<file path="src/rtl/stream_rr_arbiter_pkg.sv">
// ============================================================================
// stream_arb_pkg : shared types and helpers for stream_rr_arbiter
// Revision: 1.0
// ============================================================================
`default_nettype none

package stream_arb_pkg;

    typedef enum logic [0:0] {
        ARB_IDLE   = 1'b0,
        ARB_LOCKED = 1'b1
    } arb_state_t;

    // Index width for n requesters; a lone requester still gets one bit.
    function automatic int rr_id_bits(input int n);
        return (n > 1) ? $clog2(n) : 1;
    endfunction

endpackage

`default_nettype wire

</file>
<file path="src/rtl/stream_rr_arbiter_if.sv">
// ============================================================================
// stream_rr_arbiter_if : N-requester sink bundle plus merged source stream
// Revision: 1.0
// ============================================================================
`default_nettype none

interface stream_rr_arbiter_if #(
    parameter type QTYPE = logic [63:0],
    parameter int  N_REQ = 4
);
    import stream_arb_pkg::*;

    localparam int ID_BITS = rr_id_bits(N_REQ);

    logic [N_REQ-1:0]   val_snk;
    logic [N_REQ-1:0]   rdy_snk;
    QTYPE               data_snk [N_REQ];
    logic [N_REQ-1:0]   last_snk;

    logic               val_src;
    logic               rdy_src;
    QTYPE               data_src;
    logic               last_src;
    logic [ID_BITS-1:0] id_src;

    // slave: the arbiter itself; master: requesters plus downstream consumer
    modport slave (
        input  val_snk, data_snk, last_snk, rdy_src,
        output rdy_snk, val_src, data_src, last_src, id_src
    );

    modport master (
        output val_snk, data_snk, last_snk, rdy_src,
        input  rdy_snk, val_src, data_src, last_src, id_src
    );

endinterface

`default_nettype wire

</file>
<file path="src/rtl/stream_rr_arbiter_rr_select.sv">
// ============================================================================
// rr_select : combinational round-robin pick, searching from ptr_i+1 upward
// Revision: 1.0
// ============================================================================
`default_nettype none

module rr_select
    import stream_arb_pkg::*;
#(
    parameter  int N   = 4,
    localparam int IDW = rr_id_bits(N)
) (
    input  logic [N-1:0]   req_i,
    input  logic [IDW-1:0] ptr_i,
    output logic [N-1:0]   gnt_oh_o,
    output logic [IDW-1:0] gnt_idx_o,
    output logic           any_o
);

    // One spare bit so ptr+k (at most 2N-1) never overflows before the wrap.
    logic [IDW:0] pos;

    always_comb begin
        gnt_oh_o  = '0;
        gnt_idx_o = '0;
        any_o     = 1'b0;
        pos       = '0;
        for (int k = 1; k <= N; k++) begin
            pos = {1'b0, ptr_i} + (IDW+1)'(k);
            if (pos >= (IDW+1)'(N)) begin
                pos = pos - (IDW+1)'(N);
            end
            for (int j = 0; j < N; j++) begin
                if (!any_o && req_i[j] && (pos == (IDW+1)'(j))) begin
                    any_o       = 1'b1;
                    gnt_oh_o[j] = 1'b1;
                    gnt_idx_o   = IDW'(j);
                end
            end
        end
    end

endmodule

`default_nettype wire

</file>
<file path="src/rtl/stream_rr_arbiter.sv">
// ============================================================================
// stream_rr_arbiter : round-robin merge of N_REQ valid/ready streams into one
// registered output. Define STREAM_ARB_PKT_LOCK_EN to hold grant per packet.
// Revision: 1.0
// ============================================================================
`default_nettype none

module stream_rr_arbiter
    import stream_arb_pkg::*;
#(
    parameter type QTYPE = logic [63:0],
    parameter int  N_REQ = 4
) (
    input  logic                aclk,
    input  logic                aresetn,
    stream_rr_arbiter_if.slave  bus
);

    localparam int ID_BITS = rr_id_bits(N_REQ);

    logic               val_q;
    QTYPE               data_q;
    logic               last_q;
    logic [ID_BITS-1:0] id_q;
    logic [ID_BITS-1:0] ptr_q;

    logic [N_REQ-1:0]   sel_oh;
    logic [ID_BITS-1:0] sel_idx;
    logic               sel_any;

    logic [N_REQ-1:0]   gnt_oh;
    logic [ID_BITS-1:0] gnt_idx;
    logic               load;
    logic               xfer;
    QTYPE               data_d;
    logic               last_d;

    rr_select #(
        .N (N_REQ)
    ) u_sel (
        .req_i     (bus.val_snk),
        .ptr_i     (ptr_q),
        .gnt_oh_o  (sel_oh),
        .gnt_idx_o (sel_idx),
        .any_o     (sel_any)
    );

    assign load = !val_q || bus.rdy_src;

`ifdef STREAM_ARB_PKT_LOCK_EN
    arb_state_t         state_q;
    logic [ID_BITS-1:0] lid_q;
    logic [N_REQ-1:0]   lid_oh;

    always_comb begin
        lid_oh = '0;
        for (int i = 0; i < N_REQ; i++) begin
            lid_oh[i] = (lid_q == ID_BITS'(i));
        end
    end

    // While locked the grant stays on lid even if it has nothing to send.
    assign gnt_oh  = (state_q == ARB_LOCKED) ? lid_oh : sel_oh;
    assign gnt_idx = (state_q == ARB_LOCKED) ? lid_q  : sel_idx;
    assign xfer    = load && ((state_q == ARB_LOCKED) ? |(lid_oh & bus.val_snk) : sel_any);

    always_ff @(posedge aclk or negedge aresetn) begin
        if (!aresetn) begin
            state_q <= ARB_IDLE;
            lid_q   <= '0;
        end else if (xfer) begin
            case (state_q)
                ARB_IDLE: begin
                    if (!last_d) begin
                        state_q <= ARB_LOCKED;
                        lid_q   <= gnt_idx;
                    end
                end
                ARB_LOCKED: begin
                    if (last_d) begin
                        state_q <= ARB_IDLE;
                    end
                end
                default: state_q <= ARB_IDLE;
            endcase
        end
    end
`else
    assign gnt_oh  = sel_oh;
    assign gnt_idx = sel_idx;
    assign xfer    = load && sel_any;
`endif

    always_comb begin
        data_d = '0;
        last_d = 1'b0;
        for (int i = 0; i < N_REQ; i++) begin
            if (gnt_oh[i]) begin
                data_d = bus.data_snk[i];
                last_d = bus.last_snk[i];
            end
        end
    end

    // Reset pointer at N_REQ-1 so requester 0 is searched first.
    always_ff @(posedge aclk or negedge aresetn) begin
        if (!aresetn) begin
            val_q  <= 1'b0;
            data_q <= '0;
            last_q <= 1'b0;
            id_q   <= '0;
            ptr_q  <= ID_BITS'(N_REQ - 1);
        end else if (load) begin
            val_q <= xfer;
            if (xfer) begin
                data_q <= data_d;
                last_q <= last_d;
                id_q   <= gnt_idx;
                ptr_q  <= gnt_idx;
            end
        end
    end

    assign bus.rdy_snk  = {N_REQ{load}} & gnt_oh;
    assign bus.val_src  = val_q;
    assign bus.data_src = data_q;
    assign bus.last_src = last_q;
    assign bus.id_src   = id_q;

endmodule

`default_nettype wire

</file>
<file path="src/flat_wrapper.sv">
// flat-port wrapper written by rule: the top's interface ports become plain ports
module stream_rr_arbiter_flat import stream_arb_pkg::*;
#(
    parameter type QTYPE = logic [63:0],
    parameter int  N_REQ = 4
)
  (aclk, aresetn, bus_val_snk, bus_data_snk, bus_last_snk, bus_rdy_src, bus_rdy_snk, bus_val_src, bus_data_src, bus_last_src, bus_id_src);
  stream_rr_arbiter_if #(.QTYPE(QTYPE), .N_REQ(N_REQ)) bus_i ();
  input  logic aclk;
  input  logic aresetn;
  input wire logic [$bits(bus_i.val_snk)-1:0] bus_val_snk;
  input wire logic [$bits(bus_i.data_snk)-1:0] bus_data_snk;
  input wire logic [$bits(bus_i.last_snk)-1:0] bus_last_snk;
  input wire logic [$bits(bus_i.rdy_src)-1:0] bus_rdy_src;
  output wire logic [$bits(bus_i.rdy_snk)-1:0] bus_rdy_snk;
  output wire logic [$bits(bus_i.val_src)-1:0] bus_val_src;
  output wire logic [$bits(bus_i.data_src)-1:0] bus_data_src;
  output wire logic [$bits(bus_i.last_src)-1:0] bus_last_src;
  output wire logic [$bits(bus_i.id_src)-1:0] bus_id_src;
  assign bus_i.val_snk = bus_val_snk;
  assign bus_i.data_snk = {>>{bus_data_snk}};
  assign bus_i.last_snk = bus_last_snk;
  assign bus_i.rdy_src = bus_rdy_src;
  assign bus_rdy_snk = bus_i.rdy_snk;
  assign bus_val_src = bus_i.val_src;
  assign bus_data_src = bus_i.data_src;
  assign bus_last_src = bus_i.last_src;
  assign bus_id_src = bus_i.id_src;
  stream_rr_arbiter #(.QTYPE(QTYPE), .N_REQ(N_REQ)) u_core (.aclk(aclk), .aresetn(aresetn), .bus(bus_i));
endmodule
</file>
<file path="config.mk">
export PLATFORM = asap7
export DESIGN_NAME = stream_rr_arbiter_flat
export DESIGN_NICKNAME = d
export VERILOG_FILES = /design/src/rtl/stream_rr_arbiter_pkg.sv /design/src/rtl/stream_rr_arbiter_if.sv /design/src/rtl/stream_rr_arbiter_rr_select.sv /design/src/rtl/stream_rr_arbiter.sv /design/src/flat_wrapper.sv
export SDC_FILE = /design/constraint.sdc
export NUM_CORES = 1
export LEC_CHECK = 0
export ABC_AREA = 1
export BUFFER_PORTS_ARGS = -buffer_cell BUFx3_ASAP7_75t_R
export CAP_MARGIN = 20
export CORE_MARGIN = 1
export CORE_UTILIZATION = 55
export CORNER = TC
export DETAILED_ROUTE_END_ITERATION = 8
export GPL_ROUTABILITY_DRIVEN = 1
export PLACE_DENSITY = 0.89
export SKIP_CTS_REPAIR_TIMING = 1
export SLEW_MARGIN = 20
export SYNTH_ARGS = -nofsm -noshare
export SYNTH_HDL_FRONTEND = slang
export SYNTH_SLANG_ARGS = --single-unit
</file>
<file path="constraint.sdc">
# times in ps, capacitances in fF
create_clock -name aclk -period 780 [get_ports aclk]
set_input_delay 39 -clock aclk [delete_from_list [all_inputs] [get_ports aclk]]
set_output_delay 39 -clock aclk [all_outputs]
set_load 1 [all_outputs]
</file>
==> results of run 1 <==
-- state kept, by name, indices dropped and copies added (netlist names) --
signal               cells
u_core.bus.id_src        2
u_core.bus.val_src       1
u_core.bus.last_src      1
u_core.bus.data_src     64
u_core.ptr_q             2
-- cell families (layout without fill, tap and decap cells) --
logic type	after synthesis	after routing	share of synthesized area (%)
other cells	1	70	0.0414
buf+inv	288	652	15.3
flops	70	70	25.1
compound gates	406	406	44.7
simple gates	108	108	14.8
-- power breakdown --
group | switching (W) | internal, W | total (W)
Combinational | 0.000477 | 0.000315 | 0.000791
Sequential | 0.0000191 | 0.000177 | 0.000196
Clock | 0.0000411 | 0.0000370 | 0.0000782
-- how the worst max path moves through the flow --
| stage | end | slack (ps) | cells past startpoint |
|---|---|---|---|
| 2_1_floorplan | u_core.bus.data_src[0] | 364 | 16 |
| 3_3_place_gp | u_core.bus.data_src[35] | 252 | 14 |
| 3_5_place_dp | u_core.bus.data_src[59] | 243 | 14 |
| 4_1_cts | bus_rdy_snk[3] | 176 | 14 |
| 5_1_grt | bus_rdy_snk[3] | 149 | 14 |
| 6_report | bus_rdy_snk[3] | 176 | 14 |
-- cells in the final DEF (no fill, tap or decap) --
master       count
BUFx3          355
OAI21x1        331
INVx1          209
DFFASRHQNx1     70
TIEHIx1         70
AOI21x1         68
BUFx2           68
NOR3x1          67
NAND2x1         12
BUFx4            9
NOR2x1           7
NAND3x1          6
AND3x1           5
INVx3            4
OA21x2           3
OR3x1            2
NOR3x2           2
NAND3x2          2
AND2x2           2
AO21x1           2
BUFx8            2
BUFx6f           2
NOR2x2           1
AND5x1           1
AO221x2          1
OA22x2           1
AND4x1           1
INVx4            1
INVx5            1
BUFx10           1
-- metrics by stage --
stage	worst slack [ps]	power (W)	hold WS (ps)
detailed placement	243	0.000981	34.0
global placement	252	0.000971	34.0
CTS	176	0.00106	-38.7
floorplan	364	0.000829	12.3
finish	176	0.00107	7.63
global route	149	0.00111	2.85
-- area by class of cell --
| class | count | area, µm² | area share (%) |
|---|---|---|---|
| Timing Repair Buffer | 425 | 36.3 | 25.4 |
| Tie cell | 70 | 3.06 | 2.14 |
| Clock buffer | 12 | 1.47 | 1.03 |
| Inverter | 211 | 9.29 | 6.50 |
| Clock inverter | 4 | 0.335 | 0.235 |
| Tap cell | 102 | 2.97 | 2.08 |
| Sequential cell | 70 | 26.5 | 18.6 |
| Multi-Input combinational cell | 514 | 63.0 | 44.1 |
-- synthesized netlist by cell type (all sizes together) --
master       n
NOR3        69
AND2         2
AO21         2
OR3          2
OA22         1
AO221        1
AND4         1
AND3         5
OAI21      331
AOI21       68
AND5         1
DFFASRHQN   70
INV        211
NAND3        8
BUF         77
NOR2         8
OA21         3
TIEHI        1
NAND2       12
-- routing by layer --
metal | share of wire [%] | vias up
M3 | 47 | 760
M2 | 30 | 4859
M6 | 0 | 0
M1 | - | 3613
M7 | 0 | -
M5 | 8.1 | 0
M4 | 16 | 211
==> results.json, run 1 <==
{
  "dp.cells": 1324,
  "worstPathRequired_ps": 741,
  "route.detailed.drc": 0,
  "vias_per_cell": 6.71,
  "ir_drop_uv": 3850,
  "cts_sinks": 70,
  "min_from": "bus_val_snk[3]",
  "numCtsBuffers": 9,
  "path_buf_inv": 3,
  "cp.arrival_ps": 565,
  "root_buffer": "BUFx4",
  "grt.overflow.total": 0,
  "p_per_area_nw_per_um2": 7450,
  "routed-wl-m4_um": 448,
  "critPathLaunch": "u_core.ptr_q[1]",
  "finalHoldViolCount": 0,
  "drt_iter0_drc": 137,
  "min_to": "u_core.bus.val_src",
  "worstPathCellList": "INVx3, NAND3x1, NAND2x1, NOR3x2, NAND3x2, NOR3x1, NAND3x2, NOR3x2, NAND2x1, NOR2x1, AOI21x1, BUFx3, NOR2x1, BUFx3",
  "wire_per_inst_um": 2.05,
  "grt_pass1_vias": 8780,
  "p_leak_nw": 108,
  "finalNonFillerCells": 1408,
  "grt_use_total_pct": 13.5,
  "dp_hpwl_um": 2190,
  "timing.rr.end": "u_core.bus.data_src[32]",
  "totalWireLength_um": 2880,
  "netlist_top_cells_area": "OAI21x1 37%, DFFASRHQNx1 25%, NOR3x1 10%",
  "design_area_um2": 143,
  "grt_start_max_net_pins": 76,
  "rows": 51,
  "start_util_pct": 55.5,
  "route.m3.wl_um": 1350,
  "die_h_um": 15.9,
  "critPathKind": "reg -> out",
  "worst_slew_pin_slew_ps": 240,
  "r2r_cells": 14,
  "fmax_mhz": 1660,
  "drive_gt1_share_pct": 34.8,
  "routabilityCongestion": 0.598,
  "rsz0062_at_grt": "no",
  "grt_use_m2_pct": 29.0,
  "die_w_um": 15.9,
  "syn_inst": 873,
  "layout_min_cycle_time_ps": 604,
  "crit_family": "simple AND/OR/NAND/NOR gates",
  "cts_tree": "done",
  "cp-start-kind": "flip-flop",
  "slew_viol_final": 0,
  "yosysUniqueCellTypes": 27,
  "whs_path_depth": 2,
  "io_buffers": 338,
  "fin_crit_sh_pct": 77.4,
  "yosysTopAreaCell": "OAI21x1",
  "top_level_ports": 339,
  "grt_pass1_wl_um": 4360,
  "clk_latency_ps": 64,
  "slowest_delay_ps": 101,
  "r2r_slack_ps": 239,
  "gr-usage-m3_pct": 25.8,
  "tns_ps": 0,
  "worstReg2RegStart": "u_core.ptr_q[1]",
  "endpoint_kind": "output pin",
  "n_antenna_cell": 0,
  "first_pass_iters": 4,
  "final_util_pct": 75.1,
  "htreeDepth": 3,
  "maxCapViolCount": 0,
  "dpl_cell_area_um2": 136,
  "top_usage_layer": "M2",
  "core_area_um2": 190,
  "ys_seq_area_share_pct": 25.1,
  "crit_slowest_cell": "DFFASRHQNx1",
  "synth_top_area_share_pct": 36.5,
  "worstHoldPathType": "in -> reg",
  "path_clk_slew_ps": 26,
  "cp_max_fo": 42,
  "drtAntennaViolNets": 0,
  "die_area_um2": 252,
  "fin_skew_ps": 4.53,
  "cts_max_path_buffers": 2,
  "outcome": "completed",
  "synth.avg_cell_area_um2": 0.121,
  "wl_m2_um": 851,
  "netlist_area_um2": 106,
  "maxSlewHeadroom_pct": 25.1,
  "num_vias": 9443,
  "nets": 1568,
  "fill_cells": 893,
  "synth-seq-cells": 70,
  "area_delta_synth_final_pct": 35.2,
  "final-setup-viol-count": 0,
  "m4_usage_pct": 5.70,
  "synth_warnings": 1
}
No activity file was read; power rests on OpenSTA's default activity.
==> run 2: changes to the inputs <==
--- a/config.mk
+++ b/config.mk
@@ -5,15 +5,15 @@
 export SDC_FILE = /design/constraint.sdc
 export NUM_CORES = 1
 export LEC_CHECK = 0
-export ABC_AREA = 1
+export ABC_AREA = 0
 export BUFFER_PORTS_ARGS = -buffer_cell BUFx3_ASAP7_75t_R
 export CAP_MARGIN = 20
 export CORE_MARGIN = 1
-export CORE_UTILIZATION = 55
+export CORE_UTILIZATION = 51
 export CORNER = TC
 export DETAILED_ROUTE_END_ITERATION = 8
 export GPL_ROUTABILITY_DRIVEN = 1
-export PLACE_DENSITY = 0.89
+export PLACE_DENSITY = 0.84
 export SKIP_CTS_REPAIR_TIMING = 1
 export SLEW_MARGIN = 20
 export SYNTH_ARGS = -nofsm -noshare
==> constraint.sdc (replaced) <==
# times in ps, capacitances in fF
create_clock -name aclk -period 616 [get_ports aclk]
set_input_delay 30.8 -clock aclk [delete_from_list [all_inputs] [get_ports aclk]]
set_output_delay 30.8 -clock aclk [all_outputs]
set_load 1 [all_outputs]
==> run 2 against run 1 <==
  * Setup slack worse by 32 ps
  * Register-to-register slack worse by 61 ps
  * Sequential power up 5%
  * Total power decreased by 34%
  * Largest cell class unchanged
==> results.json, run 2 <==
{
  "outcome": "completed",
  "tns_ps": 0,
  "yosysTopAreaCell": "DFFASRHQNx1",
  "clk_latency_ps": 64,
  "grt_pass1_wl_um": 4600,
  "p_leak_nw": 104,
  "regArea_um2": 26.5,
  "vias_per_cell": 7.36,
  "final-setup-viol-count": 0,
  "cp-start-kind": "flip-flop",
  "totalWireLength_um": 3140,
  "r2r_slack_ps": 178,
  "layout_min_cycle_time_ps": 472,
  "finalWorstSetupSlack_ps": 144,
  "timing.rr.end": "u_core.bus.data_src[45]",
  "cts_sinks": 70,
  "numCtsBuffers": 9,
  "first_pass_iters": 5,
  "p_per_area_nw_per_um2": 4930,
  "die_w_um": 16.3,
  "min_to": "u_core.bus.data_src[35]",
  "synth.avg_cell_area_um2": 0.132,
  "path_clk_slew_ps": 25,
  "cp.arrival_ps": 441,
  "worstReg2RegStart": "u_core.ptr_q[1]",
  "async_flop_share_pct": 100,
  "multi_input_area_um2": 62.8,
  "wl_m2_um": 913,
  "highest_layer": "M5",
  "netlist_area_um2": 104,
  "maxCapViolCount": 0,
  "worstHoldPathType": "in -> reg",
  "wire_per_inst_um": 2.35,
  "ys_seq_area_share_pct": 25.4,
  "cp_max_fo": 66,
  "endpoint_kind": "output pin",
  "dp_hpwl_um": 2180,
  "fill_cells": 966,
  "route.detailed.drc": 0,
  "drtAntennaViolNets": 0,
  "die_h_um": 16.3,
  "synth_ff_type": "DFFASRHQNx1",
  "syn_inst": 790,
  "synth_warnings": 1,
  "critPathKind": "reg -> out",
  "fmax_mhz": 2120,
  "dp_slack_ps": 200,
  "grt_use_total_pct": 13.5,
  "maxSlewHeadroom_pct": 24.6,
  "fin_crit_sh_pct": 76.6,
  "routabilityCongestion": 0.580,
  "core_area_um2": 200,
  "top_level_ports": 339,
  "final_util_pct": 70.8,
  "htreeDepth": 3,
  "netlist_top_cells_area": "DFFASRHQNx1 25%, AO211x2 15%, NAND2x1 11%",
  "num_vias": 9818,
  "rows": 52,
  "worst_slew_pin_slew_ps": 241,
  "fin_skew_ps": 3.42,
  "n_antenna_cell": 0,
  "grt_start_max_net_pins": 67,
  "r2r_cells": 6,
  "ir_drop_uv": 2270,
  "min_from": "bus_data_snk[35]",
  "largest_reg_flops": 64,
  "finalHoldViolCount": 0,
  "yosys-top-cells-count": "137 x INVx1, 131 x NAND2x1, 70 x DFFASRHQNx1, 70 x OAI21x1, 66 x AO221x1",
  "slew_viol_final": 0,
  "synth_top_area_share_pct": 25.4,
  "root_buffer": "BUFx4",
  "die_area_um2": 266,
  "cts_tree": "done",
  "grt.overflow.total": 0,
  "start_util_pct": 52.1,
  "nets": 1492,
  "route.m3.wl_um": 1400,
  "drive_gt1_share_pct": 44.6,
  "yosysUniqueCellTypes": 24,
  "whs_path_depth": 4,
  "rsz0062_at_grt": "no",
  "routed-wl-m4_um": 500,
  "worstPathRequired_ps": 585,
  "cts_max_path_buffers": 2,
  "grt_pass1_vias": 8945,
  "io_buffers": 338,
  "final_common_cell": "BUFx3",
  "final_cell_mix": "344 x BUFx3, 136 x INVx1, 131 x NAND2x1, 100 x BUFx2",
  "yosysMostFrequentCell": "INVx1",
  "drt_iter0_drc": 306,
  "hold-worst-slack_ps": 2.15,
  "area_delta_synth_final_pct": 35.9,
  "synth-seq-cells": 70
}
[run 2: cell count changes after synthesis, moves of 67 or more]
| cell | delta |
|---|---|
| NAND2x1 | +119 |
| INVx1 | -72 |
| OAI21x1 | -261 |
| NOR3x1 | -67 |
| AOI21x1 | -67 |
[run 2: logic make-up after synthesis]
family / share of synthesized area (%)
AO/OA/AOI/OAI: 42.0
buffers and inverters: 14.4
flip-flops: 25.4
other: 0.0419
AND/OR/NAND/NOR: 18.2
[run 2: routing by layer]
layer	up-vias	track usage (%)
M7	-	0.129
M1	3613	-
M2	5026	27.9
M3	915	23.9
M5	0	8.69
M4	264	6.54
M6	0	0.0238
[run 2: critical path, cell delays in order (launching register included)]
cell	delay [ps]
DFFASRHQNx1	89
INVx2	65
AO21x2	109
AO221x1	63
NOR2x1	13
BUFx3	22
[run 2: how the worst max path moves through the flow]
| stage | from | slack, ps | to | cells past startpoint |
|---|---|---|---|---|
| after floorplan | u_core.ptr_q[1] | 346 | u_core.bus.id_src[1] | 8 |
| after detailed placement | u_core.ptr_q[1] | 200 | u_core.bus.data_src[51] | 6 |
| after global placement | u_core.ptr_q[1] | 205 | u_core.bus.data_src[51] | 6 |
| final | u_core.ptr_q[1] | 144 | bus_rdy_snk[2] | 5 |
| after global routing | u_core.ptr_q[1] | 128 | bus_rdy_snk[2] | 5 |
| after CTS | u_core.ptr_q[0] | 145 | bus_rdy_snk[1] | 6 |
[run 2: per-stage QoR]
step	cells	cell area [µm²]	total power, W
floorplan	859	107	0.000482
global placement	1218	133	0.000590
detailed placement	1218	133	0.000594
CTS	1234	135	0.000687
global route	1334	142	0.000723
finish	1334	142	0.000699
[run 2: final cells by class]
type	instances	share of cell area, %
Multi-Input combinational cell	485	44.3
Clock inverter	5	0.267
Sequential cell	70	18.7
Inverter	138	4.28
Tap cell	104	2.14
Tie cell	70	2.16
Timing Repair Buffer	451	27.2
Clock buffer	11	0.915
[run 2: where the power goes]
| group | internal, W | leakage [nW] | switching (W) |
|---|---|---|---|
| combinational | 0.000196 | 89.9 | 0.000203 |
| sequential | 0.000171 | 11.9 | 0.0000343 |
| clock | 0.0000418 | 2.03 | 0.0000531 |
| total | 0.000408 | 104 | 0.000291 |
==> run 3: changes to the inputs <==
==> constraint.sdc (replaced) <==
# times in ps, capacitances in fF
create_clock -name aclk -period 490 [get_ports aclk]
set_input_delay 24.5 -clock aclk [delete_from_list [all_inputs] [get_ports aclk]]
set_output_delay 24.5 -clock aclk [all_outputs]
set_load 1 [all_outputs]
==> run 3 against run 2 <==
  * Critical endpoint unchanged
  * Die area is the same
  * Largest cell class unchanged
  * Register-to-register slack got worse by 63 ps
  * Setup slack worse by 91 ps
  * Routed wire length rose by 1.2%
  * Design area grew 2.2%
  * The run now ends with negative hold slack unresolved
  * Total power grew 29%
  * Clock power up 44%
  * Clock skew up 0.63 ps
==> results.json, run 3 (synthesized netlist as in run 2, its figures left out) <==
{
  "wire_per_inst_um": 2.32,
  "die_area_um2": 266,
  "fin_skew_ps": 4.06,
  "final_cell_mix": "349 x BUFx3, 136 x INVx1, 132 x BUFx2, 131 x NAND2x1",
  "p_switching_w": 0.000364,
  "n_antenna_cell": 0,
  "cts_sinks": 70,
  "grt_pass1_wl_um": 4560,
  "drtAntennaViolNets": 0,
  "nets": 1530,
  "slowest_delay_ps": 102,
  "slew_viol_final": 0,
  "p_per_area_nw_per_um2": 6230,
  "final-setup-viol-count": 0,
  "outcome": "complete, but fails checks",
  "core_area_um2": 200,
  "cts_max_path_buffers": 2,
  "fmax_mhz": 2290,
  "worstHoldPathType": "in -> async",
  "path_clk_slew_ps": 24,
  "cts_tree": "done",
  "rsz0062_at_grt": "no",
  "worst_slew_pin_slew_ps": 251,
  "crit_cells": 5,
  "violations": "negative hold slack",
  "crit_slowest_cell": "AO21x2",
  "area_delta_synth_final_pct": 38.9,
  "fin_crit_sh_pct": 89.2,
  "root_buffer": "BUFx4",
  "first_pass_iters": 5,
  "p_leak_nw": 107,
  "cp.arrival_ps": 412,
  "endpoint_kind": "output pin",
  "final_util_pct": 72.4,
  "clk_latency_ps": 63,
  "worstPathCellList": "INVx2, AO21x2, AO221x1, NOR2x1, BUFx3",
  "top_level_ports": 339,
  "io_buffers": 338,
  "vias_per_cell": 7.22,
  "cp_max_fo": 66,
  "cp-start-kind": "flip-flop",
  "maxCapViolCount": 0,
  "layout_min_cycle_time_ps": 437,
  "largest_reg_flops": 64,
  "p_sw_share_pct": 40.4,
  "pwr-share-clk_pct": 15.2,
  "crit_family": "compound AO/OA/AOI/OAI gates",
  "start_util_pct": 52.1,
  "rows": 52,
  "route.detailed.drc": 0,
  "seqPwrFrac_pct": 28.4,
  "dp_hpwl_um": 2250,
  "finalHoldViolCount": 1,
  "num_vias": 9907,
  "routabilityCongestion": 0.591,
  "worstPathRequired_ps": 466,
  "die_w_um": 16.3,
  "numCtsBuffers": 9,
  "grt.overflow.total": 0,
  "dpl_cell_area_um2": 133,
  "drive_gt1_share_pct": 46.3,
  "grt_start_max_net_pins": 71,
  "ir_drop_uv": 3230,
  "htreeDepth": 3,
  "intPower_w": 0.000538,
  "maxSlewHeadroom_pct": 21.5,
  "drt_iter0_drc": 320,
  "die_h_um": 16.3,
  "grt_pass1_vias": 8976,
  "design_area_um2": 145,
  "power_frac_comb_pct": 56.4,
  "grt_use_total_pct": 13.5,
  "hold-worst-slack_ps": -1.47,
  "final_common_cell": "BUFx3",
  "path_buf_inv": 2,
  "totalWireLength_um": 3180,
  "r2r_cells": 6,
  "tns_ps": 0,
  "critPathKind": "reg -> out"
}
[run 3: worst paths after layout]
kind / from / end / slack, ps
min reg2reg: u_core.bus.data_src[23] / u_core.bus.data_src[23] / 56
min: aresetn / u_core.bus.data_src[4] / -1
max reg2reg: u_core.ptr_q[1] / u_core.bus.data_src[61] / 116
max in group asynchronous: aresetn / u_core.ptr_q[0] / 375
max: u_core.ptr_q[1] / bus_rdy_snk[2] / 53
min in group aclk: bus_rdy_src / u_core.bus.val_src / 9
[run 3: layout make-up]
| type | instances | area [µm²] |
|---|---|---|
| sequential | 70 | 26.5 |
| timing repair buffer | 489 | 41.5 |
| tap | 104 | 3.03 |
| multi-input combinational | 485 | 62.8 |
| clock buffer | 15 | 1.95 |
| tie | 70 | 3.06 |
| inverter | 138 | 6.07 |
| clock inverter | 1 | 0.0729 |
| fill | 947 | 55.2 |
[run 3: routing by layer]
layer | wire, µm | global-route usage [%]
M2 | 899 | 27.6
M3 | 1470 | 24.9
M4 | 488 | 5.91
M5 | 317 | 8.35
M6 | 0 | 0
M7 | 0 | 0
[run 3: metrics by stage]
stage	hold slack [ps]	cells	setup slack, ps	total power (W)
2_1_floorplan	-2.17	859	220	0.000606
3_3_place_gp	49.4	1225	134	0.000742
3_5_place_dp	49.7	1225	128	0.000748
4_1_cts	-23.4	1241	57.4	0.000881
5_1_grt	2.42	1372	35.1	0.000932
6_report	-1.47	1372	53.0	0.000903
[run 3: power groups by stage]
| stage | combinational (W) | clock (W) | sequential, W |
|---|---|---|---|
| 5_1_grt | 0.000531 | 0.000142 | 0.000259 |
| 3_5_place_dp | 0.000488 | 0 | 0.000260 |
| 6_report | 0.000510 | 0.000137 | 0.000256 |
| 2_1_floorplan | 0.000353 | 0 | 0.000253 |
| 4_1_cts | 0.000488 | 0.000137 | 0.000255 |
| 3_3_place_gp | 0.000483 | 0 | 0.000259 |
